[config.mk]
export PLATFORM = asap7
export DESIGN_NAME = eq_gain_scheduler
export DESIGN_NICKNAME = d
export VERILOG_FILES = /design/src/rtl/eq_gain_scheduler.sv
export SDC_FILE = /design/constraint.sdc
export NUM_CORES = 1
export LEC_CHECK = 0
export ABC_AREA = 1
export BUFFER_PORTS_ARGS = -buffer_cell BUFx2_ASAP7_75t_R
export CAP_MARGIN = 20
export CORE_MARGIN = 0.75
export CORE_UTILIZATION = 30
export CORNER = BC
export DETAILED_ROUTE_END_ITERATION = 7
export PLACE_DENSITY = 0.58
export SETUP_SLACK_MARGIN = 50.0
export SYNTH_ARGS = -nofsm -noshare
export SYNTH_HDL_FRONTEND = slang
export SYNTH_SLANG_ARGS = --single-unit
[constraint.sdc]
# times in ps, capacitances in fF
create_clock -name i_clk -period 390 [get_ports i_clk]
set_input_delay 0 -clock i_clk [delete_from_list [all_inputs] [get_ports i_clk]]
set_output_delay 0 -clock i_clk [all_outputs]
set_load 2 [all_outputs]
[src/rtl/eq_gain_scheduler.sv]
// EQ gain scheduler: holds per-band target and applied gains and ramps one band
// by one step per frame tick, issuing each step to the DSP over valid/ready.
module eq_gain_scheduler #(
  parameter int NBAND    = 7,
  parameter int GAIN_W   = 16,
  parameter int GAIN_MAX = 12,
  parameter int GAIN_MIN = -11
) (
  input  logic                     i_clk,
  input  logic                     i_rst_n,
  input  logic                     i_tgt_we,
  input  logic [2:0]               i_tgt_band,
  input  logic signed [GAIN_W-1:0] i_tgt_gain,
  input  logic                     i_clear,
  input  logic                     i_frame,
  output logic                     o_wr_valid,
  output logic [2:0]               o_wr_band,
  output logic signed [GAIN_W-1:0] o_wr_gain,
  input  logic                     i_wr_ready,
  output logic                     o_busy,
  output logic [NBAND-1:0]         o_pending
);
  // state   | meaning
  // S_IDLE  | waiting for an accepted frame tick
  // S_SCAN  | walking bands from rr, one per cycle, looking for cur != tgt
  // S_ISSUE | holding one step write until the DSP accepts it
  typedef enum logic [1:0] {S_IDLE, S_SCAN, S_ISSUE} state_t;

  localparam int BW = 3;
  localparam logic [BW-1:0]        LAST  = BW'(NBAND - 1);
  localparam logic signed [GAIN_W-1:0] G_MAX = GAIN_W'(GAIN_MAX);
  localparam logic signed [GAIN_W-1:0] G_MIN = GAIN_W'(GAIN_MIN);
  localparam logic signed [GAIN_W-1:0] G_ONE = GAIN_W'(1);

  state_t                   state, state_d;
  logic [BW-1:0]            rr, rr_d, idx, idx_d, cnt, cnt_d, band_d;
  logic signed [GAIN_W-1:0] gain_d, tgt_clamped, cur_sel, tgt_sel;
  logic                     valid_d, frame_acc, commit;
  logic signed [GAIN_W-1:0] tgt [NBAND];
  logic signed [GAIN_W-1:0] cur [NBAND];

  function automatic logic [BW-1:0] nxt(input logic [BW-1:0] b);
    return (b == LAST) ? '0 : b + 1'b1;
  endfunction

  assign tgt_clamped = (i_tgt_gain > G_MAX) ? G_MAX :
                       (i_tgt_gain < G_MIN) ? G_MIN : i_tgt_gain;

  for (genvar b = 0; b < NBAND; b++) begin : g_pend
    assign o_pending[b] = (cur[b] != tgt[b]);
  end
  assign o_busy = |o_pending;

  always_comb begin
    cur_sel = cur[idx];
    tgt_sel = tgt[idx];
    state_d = state;
    rr_d    = rr;
    idx_d   = idx;
    cnt_d   = cnt;
    valid_d = o_wr_valid;
    band_d  = o_wr_band;
    gain_d  = o_wr_gain;
    commit  = 1'b0;
    case (state)
      S_IDLE: begin
        if (frame_acc) begin
          state_d = S_SCAN;
          idx_d   = rr;
          cnt_d   = '0;
        end
      end
      S_SCAN: begin
        if (cur_sel != tgt_sel) begin
          valid_d = 1'b1;
          band_d  = idx;
          gain_d  = (tgt_sel > cur_sel) ? cur_sel + G_ONE : cur_sel - G_ONE;
          state_d = S_ISSUE;
        end else begin
          idx_d = nxt(idx);
          cnt_d = cnt + 1'b1;
          if (cnt == LAST) state_d = S_IDLE;
        end
      end
      S_ISSUE: begin
        if (i_wr_ready) begin
          commit  = 1'b1;
          valid_d = 1'b0;
          rr_d    = nxt(o_wr_band);
          state_d = S_IDLE;
        end
      end
      default: state_d = S_IDLE;
    endcase
  end

  // frame ticks are registered once, and only while idle, so busy-time ticks drop
  always_ff @(posedge i_clk or negedge i_rst_n) begin
    if (!i_rst_n) begin
      state      <= S_IDLE;
      rr         <= '0;
      idx        <= '0;
      cnt        <= '0;
      frame_acc  <= 1'b0;
      o_wr_valid <= 1'b0;
      o_wr_band  <= '0;
      o_wr_gain  <= '0;
    end else begin
      state      <= state_d;
      rr         <= rr_d;
      idx        <= idx_d;
      cnt        <= cnt_d;
      frame_acc  <= i_frame && (state == S_IDLE) && !frame_acc;
      o_wr_valid <= valid_d;
      o_wr_band  <= band_d;
      o_wr_gain  <= gain_d;
    end
  end

  always_ff @(posedge i_clk or negedge i_rst_n) begin
    if (!i_rst_n) begin
      for (int b = 0; b < NBAND; b++) begin
        tgt[b] <= '0;
        cur[b] <= '0;
      end
    end else begin
      if (i_clear) begin
        for (int b = 0; b < NBAND; b++) tgt[b] <= '0;
      end else if (i_tgt_we && ({1'b0, i_tgt_band} < 4'(NBAND))) begin
        tgt[i_tgt_band] <= tgt_clamped;
      end
      if (commit) cur[o_wr_band] <= o_wr_gain;
    end
  end
endmodule

==> results of run 1 <==
critical path, delay by kind of cell, from the launching register on:
family | cells | cell delay [ps]
xor+xnor | 2 | 65
simple gates | 9 | 133
buf+inv | 4 | 69
flops | 1 | 45
compound gates | 6 | 76
metrics by stage:
stage / setup slack (ps) / setup TNS [ps]
2_1_floorplan: -37.4 / -266
3_3_place_gp: -18.9 / -163
3_5_place_dp: -24.2 / -202
4_1_cts: -17.7 / -168
5_1_grt: -34.4 / -372
6_report: -21.6 / -225
cells by family (layout without fill, tap and decap cells):
group | after synthesis | count (layout) | share of synthesized area
DFF | 179 | 179 | 0.356
and+or+nand+nor | 613 | 614 | 0.305
adders and majority gates | 1 | 1 | 0.00107
xor gates and xnor gates | 49 | 49 | 0.0415
other | 1 | 179 | 0.000229
AOI/OAI and AO/OA | 360 | 360 | 0.204
buffers and inverters | 335 | 590 | 0.0927
layer usage:
layer  routed length, um  up-vias  track usage
M4                   429       65       0.0214
M5                    62        2       0.0132
M2                  2060     8165        0.213
M6                     0        0            0
M3                  2470      742        0.171
M1                     -     5572            -
M7                     0        -            0
sequential cells by signal, summed over array words and instances (netlist names):
name / cells
cnt: 3
cur: 112
frame_acc: 1
idx: 3
o_wr_band: 3
o_wr_gain: 16
o_wr_valid: 1
rr: 3
state: 2
tgt: 35
cell type report:
class,instances,area [um^2],area share
inverters,262,11.7,0.0494
clock buffers,23,6.55,0.0276
tie cells,179,7.83,0.0330
multi-input cells,1024,107,0.452
repair inverters,1,0.0583,0.000246
repair buffers,295,27.7,0.117
well taps,233,6.79,0.0286
clock inverters,9,1.53,0.00645
flip-flops and latches,179,67.9,0.286
power breakdown:
group | switching [mW] | internal (mW)
clock network | 0.321 | 0.499
logic | 2.63 | 2.24
registers | 0.282 | 0.824
cells in the final DEF (no fill, tap or decap), types with 5 or more instances in the layout:
cell	instances
BUFx3	143
INVx1	249
BUFx16f	16
NOR2x2	23
OAI21x1	88
AOI211x1	6
AND4x1	8
AO22x1	38
INVx2	11
BUFx2	109
NAND3x1	13
TIEHIx1	179
AO21x1	130
BUFx6f	29
NAND2x2	29
BUFx12f	9
OR4x1	12
BUFx4f	5
DFFASRHQNx1	179
BUFx12	5
OR5x1	10
XOR2x2	27
OA21x2	26
NOR2x1	264
NAND2x1	147
AND3x1	28
AND5x1	22
NOR3x1	12
XNOR2x2	19
AOI21x1	53
AND2x2	38
AO32x1	8
what timing repair did:
item / CTS / global route
setup endpoints to repair: 27 / 27
hold buffers: 57 / 0
endpoints found under the hold margin: 220 / 0
gates cloned: 7 / 1
pin swaps: 56 / 17
gates resized for setup: 50 / 31
setup buffers: 15 / 9
worst min path at each step:
stage	startpoint	to	cells past startpoint
3_5_place_dp	i_rst_n	cur[48]	1
6_report	i_clear	tgt[2]	6
4_1_cts	i_tgt_gain[2]	tgt[2]	4
3_3_place_gp	i_rst_n	tgt[64]	1
2_1_floorplan	i_rst_n	cnt[0]	0
5_1_grt	i_tgt_gain[2]	tgt[2]	4
==> flow_metrics.py, run 1 <==
metrics = {
    "global_route": {
        "grt_pass1_wl_um": 7440,
        "grt_max_degree": 98,
        "grt.total_usage": 0.0860,
        "overflow": 0,
        "first_global_vias": 13007,
    },
    "timing": {
        "slew_headroom": 0.0635,
        "tightestPinTransition_ps": 300,
        "skew_ps": 6.58,
        "whs_ps": 4.97,
        "slew_viol_final": 0,
        "finalHoldViolCount": 0,
        "rsz0062_at_grt": "true",
        "fin_crit_sh": 1.06,
        "setup_viol": 12,
        "period_minus_slack_ps": 412,
        "layout_setup_ws_ps": -21.6,
        "fmax_ghz": 2.43,
    },
    "setup_path": {
        "reg2regPathDepth": 21,
        "max_stage_delay_ps": 45,
        "crit_path_start_kind": "flop",
        "critPathLaunch": "idx[0]",
        "endpoint_kind": "flop",
        "worstReg2RegEnd": "o_wr_gain[7]",
        "critPathSlowestCell": "DFFASRHQNx1",
        "cp-endpoint": "o_wr_gain[7]",
        "crit_path_max_fanout": 7,
        "r2r_start": "idx[0]",
        "crit_arrival_ps": 463,
        "required_ps": 441,
        "worstPathCellList": "BUFx6f -> BUFx12f -> BUFx12f -> BUFx12f -> NOR2x1 -> OAI21x1 -> AOI21x1 -> NOR2x1 -> XOR2x2 -> NAND2x1 -> NOR2x1 -> AOI21x1 -> OAI21x1 -> NAND2x2 -> XOR2x2 -> NOR2x2 -> NAND3x1 -> NAND2x1 -> AND2x2 -> OAI21x1 -> OAI21x1",
        "reg2reg_slack_ps": -22,
        "path_class": "reg2reg",
        "cpMostUsedCell": "OAI21x1",
    },
    "yosys": {
        "ys_seq_area_frac": 0.356,
        "yosysTopAreaCell": "DFFASRHQNx1",
        "yosysMostFrequentCell": "NOR2x1",
        "synth-seq-cells": 179,
        "syn_avg_cell_area_um2": 0.124,
        "synth_top_area_share": 0.356,
        "syn_area_um2": 191,
        "ys_warn_count": 1,
        "synth_common_cells": "277 x NOR2x1, 258 x INVx1, 179 x DFFASRHQNx1",
        "async_flop_share": 1.00,
        "synthDistinctLibCells": 40,
        "synth_ff_type": "DFFASRHQNx1",
        "synth_cells": 1538,
        "synth_area_leaders": "DFFASRHQNx1 36%, NOR2x1 13%, NAND2x1 7.5%",
    },
    "flow_run": {
        "drv_cap": 0,
    },
    "floorplanning": {
        "placementRows": 93,
        "pin_count": 53,
        "dieWidth_um": 26.7,
        "die_h_um": 26.7,
        "start_util": 0.302,
        "dieArea_um2": 713,
        "coreArea_um2": 632,
    },
    "finish": {
        "drive_gt1_frac": 0.261,
        "fillers": 3045,
        "finalInstanceArea_um2": 237,
        "fin_nets": 1985,
        "area_growth_syn_to_layout_pct": 24.5,
        "fin_cells": 2205,
        "antenna_cells": 0,
        "utilization": 0.376,
    },
    "clocking": {
        "root_buffer": "BUFx8",
        "clk_pin_slew_ps": 11,
        "cts_tree": "built",
        "clockBufferDepth": 2,
        "clkLatencyLatePin_ps": 63,
        "cts_buffers": 17,
        "cts.sinks": 179,
        "htreeDepth": 4,
    },
    "outcome": {
        "status": "finished, violations left",
        "failed_checks": "setup timing",
    },
    "drt": {
        "drc_errors": 0,
        "antenna_left": 0,
        "dr.first_iter.drc_count": 312,
        "routedWlPerCell_um": 2.28,
        "routed_via_density": 6.60,
        "vias": 14546,
        "dr.pass1.iters": 4,
        "finalWirelength_um": 5020,
    },
    "power_and_ir_drop": {
        "powerDensity_mw_per_mm2": 28600,
        "ir_drop_mv": 10.3,
        "report.power.total_mw": 6.80,
        "p_leak_nw": 133,
    },
    "placement": {
        "dpl.cell_count": 2084,
        "portBuffers": 52,
        "gp_congestion": 0.603,
        "dpl_cell_area_um2": 218,
        "hpwl_um": 3920,
    },
    "worst_hold_path": {
        "worst_hold_path_type": "in2reg",
    },
}
(Power assumes the default switching activity.)
==> inputs of run 2 (changes only) <==
- ABC_AREA: 1 -> not set
- CORE_UTILIZATION: 30 -> 37
- CTS_CLUSTER_SIZE: not set -> 12
- PLACE_DENSITY: 0.58 -> 0.67
==> flow_metrics.py, run 2 <==
metrics = {
    "timing": {
        "whs_ps": -2.65,
        "slew_viol_final": 0,
        "layout_setup_ws_ps": -56.9,
        "skew_ps": 6.30,
        "finalHoldViolCount": 4,
        "tightestPinTransition_ps": 248,
        "fin_crit_sh": 1.15,
        "rsz0062_at_grt": "true",
        "slew_headroom": 0.224,
        "setup_viol": 13,
        "period_minus_slack_ps": 447,
        "fmax_ghz": 2.24,
    },
    "yosys": {
        "yosysTopAreaCell": "DFFASRHQNx1",
        "ys_seq_area_frac": 0.413,
        "synthDistinctLibCells": 45,
        "synth_top_area_share": 0.413,
        "synth_cells": 1160,
        "syn_avg_cell_area_um2": 0.142,
        "synth-seq-cells": 179,
        "async_flop_share": 1.00,
        "ys_warn_count": 1,
        "synth_common_cells": "179 x DFFASRHQNx1, 179 x NAND2x1, 141 x OA21x2",
        "synth_area_leaders": "DFFASRHQNx1 41%, NAND2x1 9.5%, OA21x2 8.8%",
        "syn_area_um2": 164,
        "synth_ff_type": "DFFASRHQNx1",
    },
    "power_and_ir_drop": {
        "p_leak_nw": 119,
        "powerDensity_mw_per_mm2": 30200,
        "report.power.total_mw": 6.40,
        "ir_drop_mv": 13.7,
    },
    "finish": {
        "utilization": 0.484,
        "reg.largest.list": "cur (112), tgt (35), o_wr_gain (16)",
        "fin_nets": 1696,
        "mostFrequentLayoutCell": "BUFx3",
        "regArea_um2": 67.9,
        "largest_reg_flops": 112,
        "antenna_cells": 0,
        "layout_common_cells": "216 x BUFx3, 179 x DFFASRHQNx1, 179 x TIEHIx1, 176 x NAND2x1, 141 x OA21x2",
        "area_growth_syn_to_layout_pct": 29.1,
        "drive_gt1_frac": 0.449,
        "regMostFlops": "cur",
        "fillers": 2219,
        "multiInputGateArea_um2": 88.1,
    },
    "clocking": {
        "clk_pin_slew_ps": 15,
        "htreeDepth": 4,
        "clkLatencyLatePin_ps": 68,
        "cts.sinks": 179,
        "cts_tree": "built",
        "root_buffer": "BUFx4",
        "cts_buffers": 17,
        "clockBufferDepth": 2,
    },
    "global_route": {
        "overflow": 0,
        "grt.total_usage": 0.104,
        "grt_pass1_wl_um": 6560,
        "first_global_vias": 11855,
        "grt_max_degree": 99,
    },
    "outcome": {
        "failed_checks": "hold timing, setup timing",
        "status": "finished, violations left",
    },
    "setup_path": {
        "path_buf_inv": 5,
        "max_stage_delay_ps": 43,
        "reg2reg_slack_ps": -57,
        "worstPathCellList": "BUFx6f -> BUFx12f -> BUFx12f -> AND2x2 -> AO21x1 -> AO22x2 -> OR2x2 -> XOR2x2 -> AND4x1 -> AO32x1 -> AO21x2 -> INVx5 -> FAx1 -> INVx1 -> OR3x1 -> OR2x2 -> OR4x1 -> OA21x2 -> AO21x1 -> XNOR2x2 -> OA21x2",
        "r2r_start": "idx[1]",
        "crit_path_max_fanout": 7,
        "required_ps": 441,
        "cp-endpoint": "o_wr_gain[12]",
        "cp_num_cells": 21,
        "critPathLaunch": "idx[1]",
        "endpoint_kind": "flop",
        "crit_path_start_kind": "flop",
        "critPathSlowestCell": "DFFASRHQNx1",
        "path_class": "reg2reg",
        "crit_arrival_ps": 498,
        "reg2regPathDepth": 21,
        "path_delay_family": "compound AO/OA/AOI/OAI gates",
        "worstReg2RegEnd": "o_wr_gain[12]",
    },
    "floorplanning": {
        "coreArea_um2": 438,
        "dieArea_um2": 509,
        "pin_count": 53,
        "start_util": 0.375,
        "die_h_um": 22.6,
        "dieWidth_um": 22.6,
        "placementRows": 77,
    },
    "drt": {
        "wl_m2_um": 1590,
        "routed_via_density": 7.30,
        "dr.first_iter.drc_count": 306,
        "routedWlPerCell_um": 2.37,
        "finalWirelength_um": 4350,
        "dr.pass1.iters": 4,
        "wl_m3_um": 2250,
        "top_layer": "M5",
        "drc_errors": 0,
        "wl_m4_um": 446,
        "vias": 13418,
        "antenna_left": 0,
    },
    "placement": {
        "gp_congestion": 0.621,
        "portBuffers": 52,
        "hpwl_um": 3190,
    },
    "flow_run": {
        "drv_cap": 0,
    },
    "worst_hold_path": {
        "worst_hold_path_type": "in2async",
    },
}
[run 2: power by group]
| part | leakage (nW) | internal [mW] | switching [mW] |
|---|---|---|---|
| clock | 4.71 | 0.313 | 0.289 |
| combinational | 93.7 | 2.56 | 1.94 |
| sequential | 20.7 | 1.07 | 0.223 |
| total | 119 | 3.94 | 2.46 |
[run 2: layout make-up]
type,count,area share
Multi-Input combinational cell,832,0.416
Sequential cell,179,0.320
Timing Repair Buffer,380,0.162
Tie cell,179,0.0369
Tap cell,154,0.0212
Clock buffer,21,0.0193
Inverter,81,0.0173
Clock inverter,11,0.00716
[run 2: worst min path at each step]
stage	from	to	depth (start not counted)
2_1_floorplan	i_rst_n	cnt[0]	0
3_3_place_gp	i_rst_n	cur[62]	1
3_5_place_dp	i_rst_n	cur[62]	1
4_1_cts	i_tgt_band[1]	tgt[49]	6
5_1_grt	i_rst_n	cur[58]	5
6_report	i_rst_n	cur[58]	5
[run 2: through the flow]
step	std cells	TNS [ps]	instance area (um^2)	hold WS, ps	worst slack, ps
6_report	1837	-504	212	-2.65	-56.9
3_3_place_gp	1689	-209	194	9.11	-51.6
2_1_floorplan	1338	-310	173	-16.9	-82.7
3_5_place_dp	1689	-236	194	8.99	-55.3
4_1_cts	1829	-321	211	0.0505	-51.2
5_1_grt	1837	-615	212	1.17	-65.7
[run 2: cells by family (layout without fill, tap and decap cells)]
group,after synthesis,in the layout,share of synthesized area
other,1,179,0.000266
XOR/XNOR,52,52,0.0509
AND/OR/NAND/NOR,425,425,0.237
buffers and inverters,148,493,0.0558
AO/OA/AOI/OAI,353,353,0.241
flip-flops,179,179,0.413
adder cells (fa/ha/maj),2,2,0.00204
[run 2: repair_timing]
action,CTS,global route
endpoints found under the hold margin,184,0
endpoints found under the setup margin,24,19
pin swaps,29,10
gates cloned,6,0
setup buffers,25,8
gates resized for setup,52,10
hold buffers,77,0
[run 2: metal layers]
metal	vias up	track usage
M6	0	0
M1	4930	-
M7	-	0
M5	0	0.0185
M3	849	0.219
M2	7569	0.245
M4	70	0.0241
[run 2: worst register-to-register path: cells and delay by family (launching register included)]
family | cells | stage delay [ps]
AOI/OAI and AO/OA | 7 | 126
xor gates and xnor gates | 2 | 44
adders and majority gates | 1 | 19
buffers and inverters | 5 | 73
DFF | 1 | 43
and+or+nand+nor | 6 | 125
==> inputs of run 3 (changes only) <==
- CTS_BUF_LIST: not set -> BUFx2_ASAP7_75t_R BUFx4_ASAP7_75t_R BUFx8_ASAP7_75t_R
==> flow_metrics.py, run 3 (synthesis gave the netlist of run 2 again) <==
metrics = {
    "timing": {
        "rsz0062_at_grt": "true",
        "slew_headroom": 0.0946,
        "period_minus_slack_ps": 450,
        "layout_setup_ws_ps": -60.3,
        "tightestPinTransition_ps": 290,
        "setup_viol": 11,
        "fmax_ghz": 2.22,
        "finalHoldViolCount": 0,
        "fin_crit_sh": 1.15,
        "slew_viol_final": 0,
        "skew_ps": 6.91,
    },
    "drt": {
        "dr.first_iter.drc_count": 229,
        "antenna_left": 0,
        "wl_m4_um": 405,
        "finalWirelength_um": 4280,
        "dr.pass1.iters": 4,
        "wl_m3_um": 2220,
        "routedWlPerCell_um": 2.36,
        "drc_errors": 0,
        "vias": 13335,
        "routed_via_density": 7.35,
        "wl_m2_um": 1610,
    },
    "setup_path": {
        "required_ps": 437,
        "path_class": "reg2reg",
        "path_buf_inv": 7,
        "r2r_start": "idx[1]",
        "crit_path_max_fanout": 7,
        "critPathLaunch": "idx[1]",
        "endpoint_kind": "flop",
        "path_delay_family": "compound AO/OA/AOI/OAI gates",
        "max_stage_delay_ps": 40,
        "crit_path_start_kind": "flop",
        "critPathSlowestCell": "DFFASRHQNx1",
        "worstPathCellList": "BUFx3 -> BUFx6f -> BUFx12f -> AND2x4 -> AOI21x1 -> OA222x2 -> OAI21x1 -> OA211x2 -> AND2x2 -> AO32x1 -> AO21x2 -> INVx5 -> FAx1 -> INVx1 -> BUFx3 -> BUFx6f -> AND3x4 -> AND3x1 -> OA21x2 -> AO21x1 -> XNOR2x2 -> OA21x2",
        "crit_arrival_ps": 498,
    },
    "floorplanning": {
        "start_util": 0.375,
        "dieArea_um2": 509,
        "dieWidth_um": 22.6,
        "pin_count": 53,
        "placementRows": 77,
        "die_h_um": 22.6,
        "coreArea_um2": 438,
    },
    "placement": {
        "portBuffers": 52,
        "dpl_cell_area_um2": 194,
        "gp_congestion": 0.621,
        "hpwl_um": 3190,
    },
    "clocking": {
        "root_buffer": "BUFx4",
        "cts_tree": "built",
        "htreeDepth": 4,
        "cts.sinks": 179,
        "cts_buffers": 17,
        "clk_pin_slew_ps": 16,
        "clockBufferDepth": 2,
        "clkLatencyLatePin_ps": 65,
    },
    "finish": {
        "regMostFlops": "cur",
        "fillers": 2233,
        "regArea_um2": 67.9,
        "area_growth_syn_to_layout_pct": 26.6,
        "fin_nets": 1673,
        "layout_common_cells": "210 x BUFx3, 179 x DFFASRHQNx1, 179 x TIEHIx1, 176 x NAND2x1, 141 x OA21x2",
        "antenna_cells": 0,
        "drive_gt1_frac": 0.441,
        "largest_reg_flops": 112,
        "reg.largest.list": "cur (112), tgt (35), o_wr_gain (16)",
        "utilization": 0.475,
        "multiInputGateArea_um2": 88.2,
        "finalInstanceArea_um2": 208,
        "mostFrequentLayoutCell": "BUFx3",
    },
    "power_and_ir_drop": {
        "p_leak_nw": 115,
        "ir_drop_mv": 12.1,
        "powerDensity_mw_per_mm2": 28700,
    },
    "flow_run": {
        "drv_cap": 0,
    },
    "global_route": {
        "grt_max_degree": 99,
        "grt_pass1_wl_um": 6440,
        "grt.total_usage": 0.102,
        "first_global_vias": 11606,
        "overflow": 0,
    },
    "outcome": {
        "failed_checks": "setup timing",
        "status": "finished, violations left",
    },
    "worst_hold_path": {
        "worst_hold_path_type": "in2async",
    },
}
run 3: repair_timing:
action                     4_1_cts  5_1_grt
gates cloned                     2        0
hold endpoints to repair       178        0
hold buffers                    72        0
resized for setup               22       16
pin swaps                        0       18
setup endpoints to repair       24       22
setup buffers                   12        7
run 3: report_power, final:
part	switching, mW	leakage (nW)	total (mW)	internal (mW)
Combinational	1.87	90.5	4.17	2.30
Sequential	0.221	20.7	1.29	1.07
Clock	0.280	3.62	0.510	0.230
Total	2.37	115	5.97	3.60
run 3: final cells by class:
cell class	instances	area share
tie	179	0.0377
sequential	179	0.327
clock inverter	13	0.00786
tap	154	0.0216
timing repair buffer	357	0.149
multi-input combinational	832	0.424
clock buffer	19	0.0152
inverter	81	0.0177
run 3: layer usage:
| metal | GRT usage | vias to the layer above | part of all wire |
|---|---|---|---|
| M1 | - | 4882 | - |
| M2 | 0.247 | 7558 | 0.38 |
| M3 | 0.214 | 828 | 0.52 |
| M4 | 0.0202 | 67 | 0.095 |
| M5 | 0.0163 | 0 | 0.013 |
| M6 | 0 | 0 | 0 |
| M7 | 0 | - | 0 |
run 3: through the flow:
step | power, mW | instances | hold WS (ps) | TNS, ps | worst slack [ps]
3_3_place_gp | 5.21 | 1689 | 9.11 | -209 | -51.6
6_report | 5.97 | 1814 | 0.412 | -426 | -60.3
5_1_grt | 6.14 | 1814 | 1.86 | -502 | -68.8
3_5_place_dp | 5.24 | 1689 | 8.99 | -236 | -55.3
2_1_floorplan | 4.30 | 1338 | -16.9 | -310 | -82.7
4_1_cts | 5.86 | 1807 | 0.856 | -317 | -55.6
run 3: final timing paths:
path | slack (ps) | end | cells after the start
worst max-delay path | -60 | o_wr_gain[14] | 22
worst min-delay path | 0.4 | cur[58] | 5
worst max register to register | -60 | o_wr_gain[14] | 22
worst min register to register | 40 | o_wr_gain[15] | 1
max in group asynchronous | 254 | cur[9] | 7
min in group i_clk | 4 | tgt[65] | 6
run 3: worst min-delay path, delay by kind of cell:
family | cells | cell delay [ps]
buffers and inverters | 5 | 91
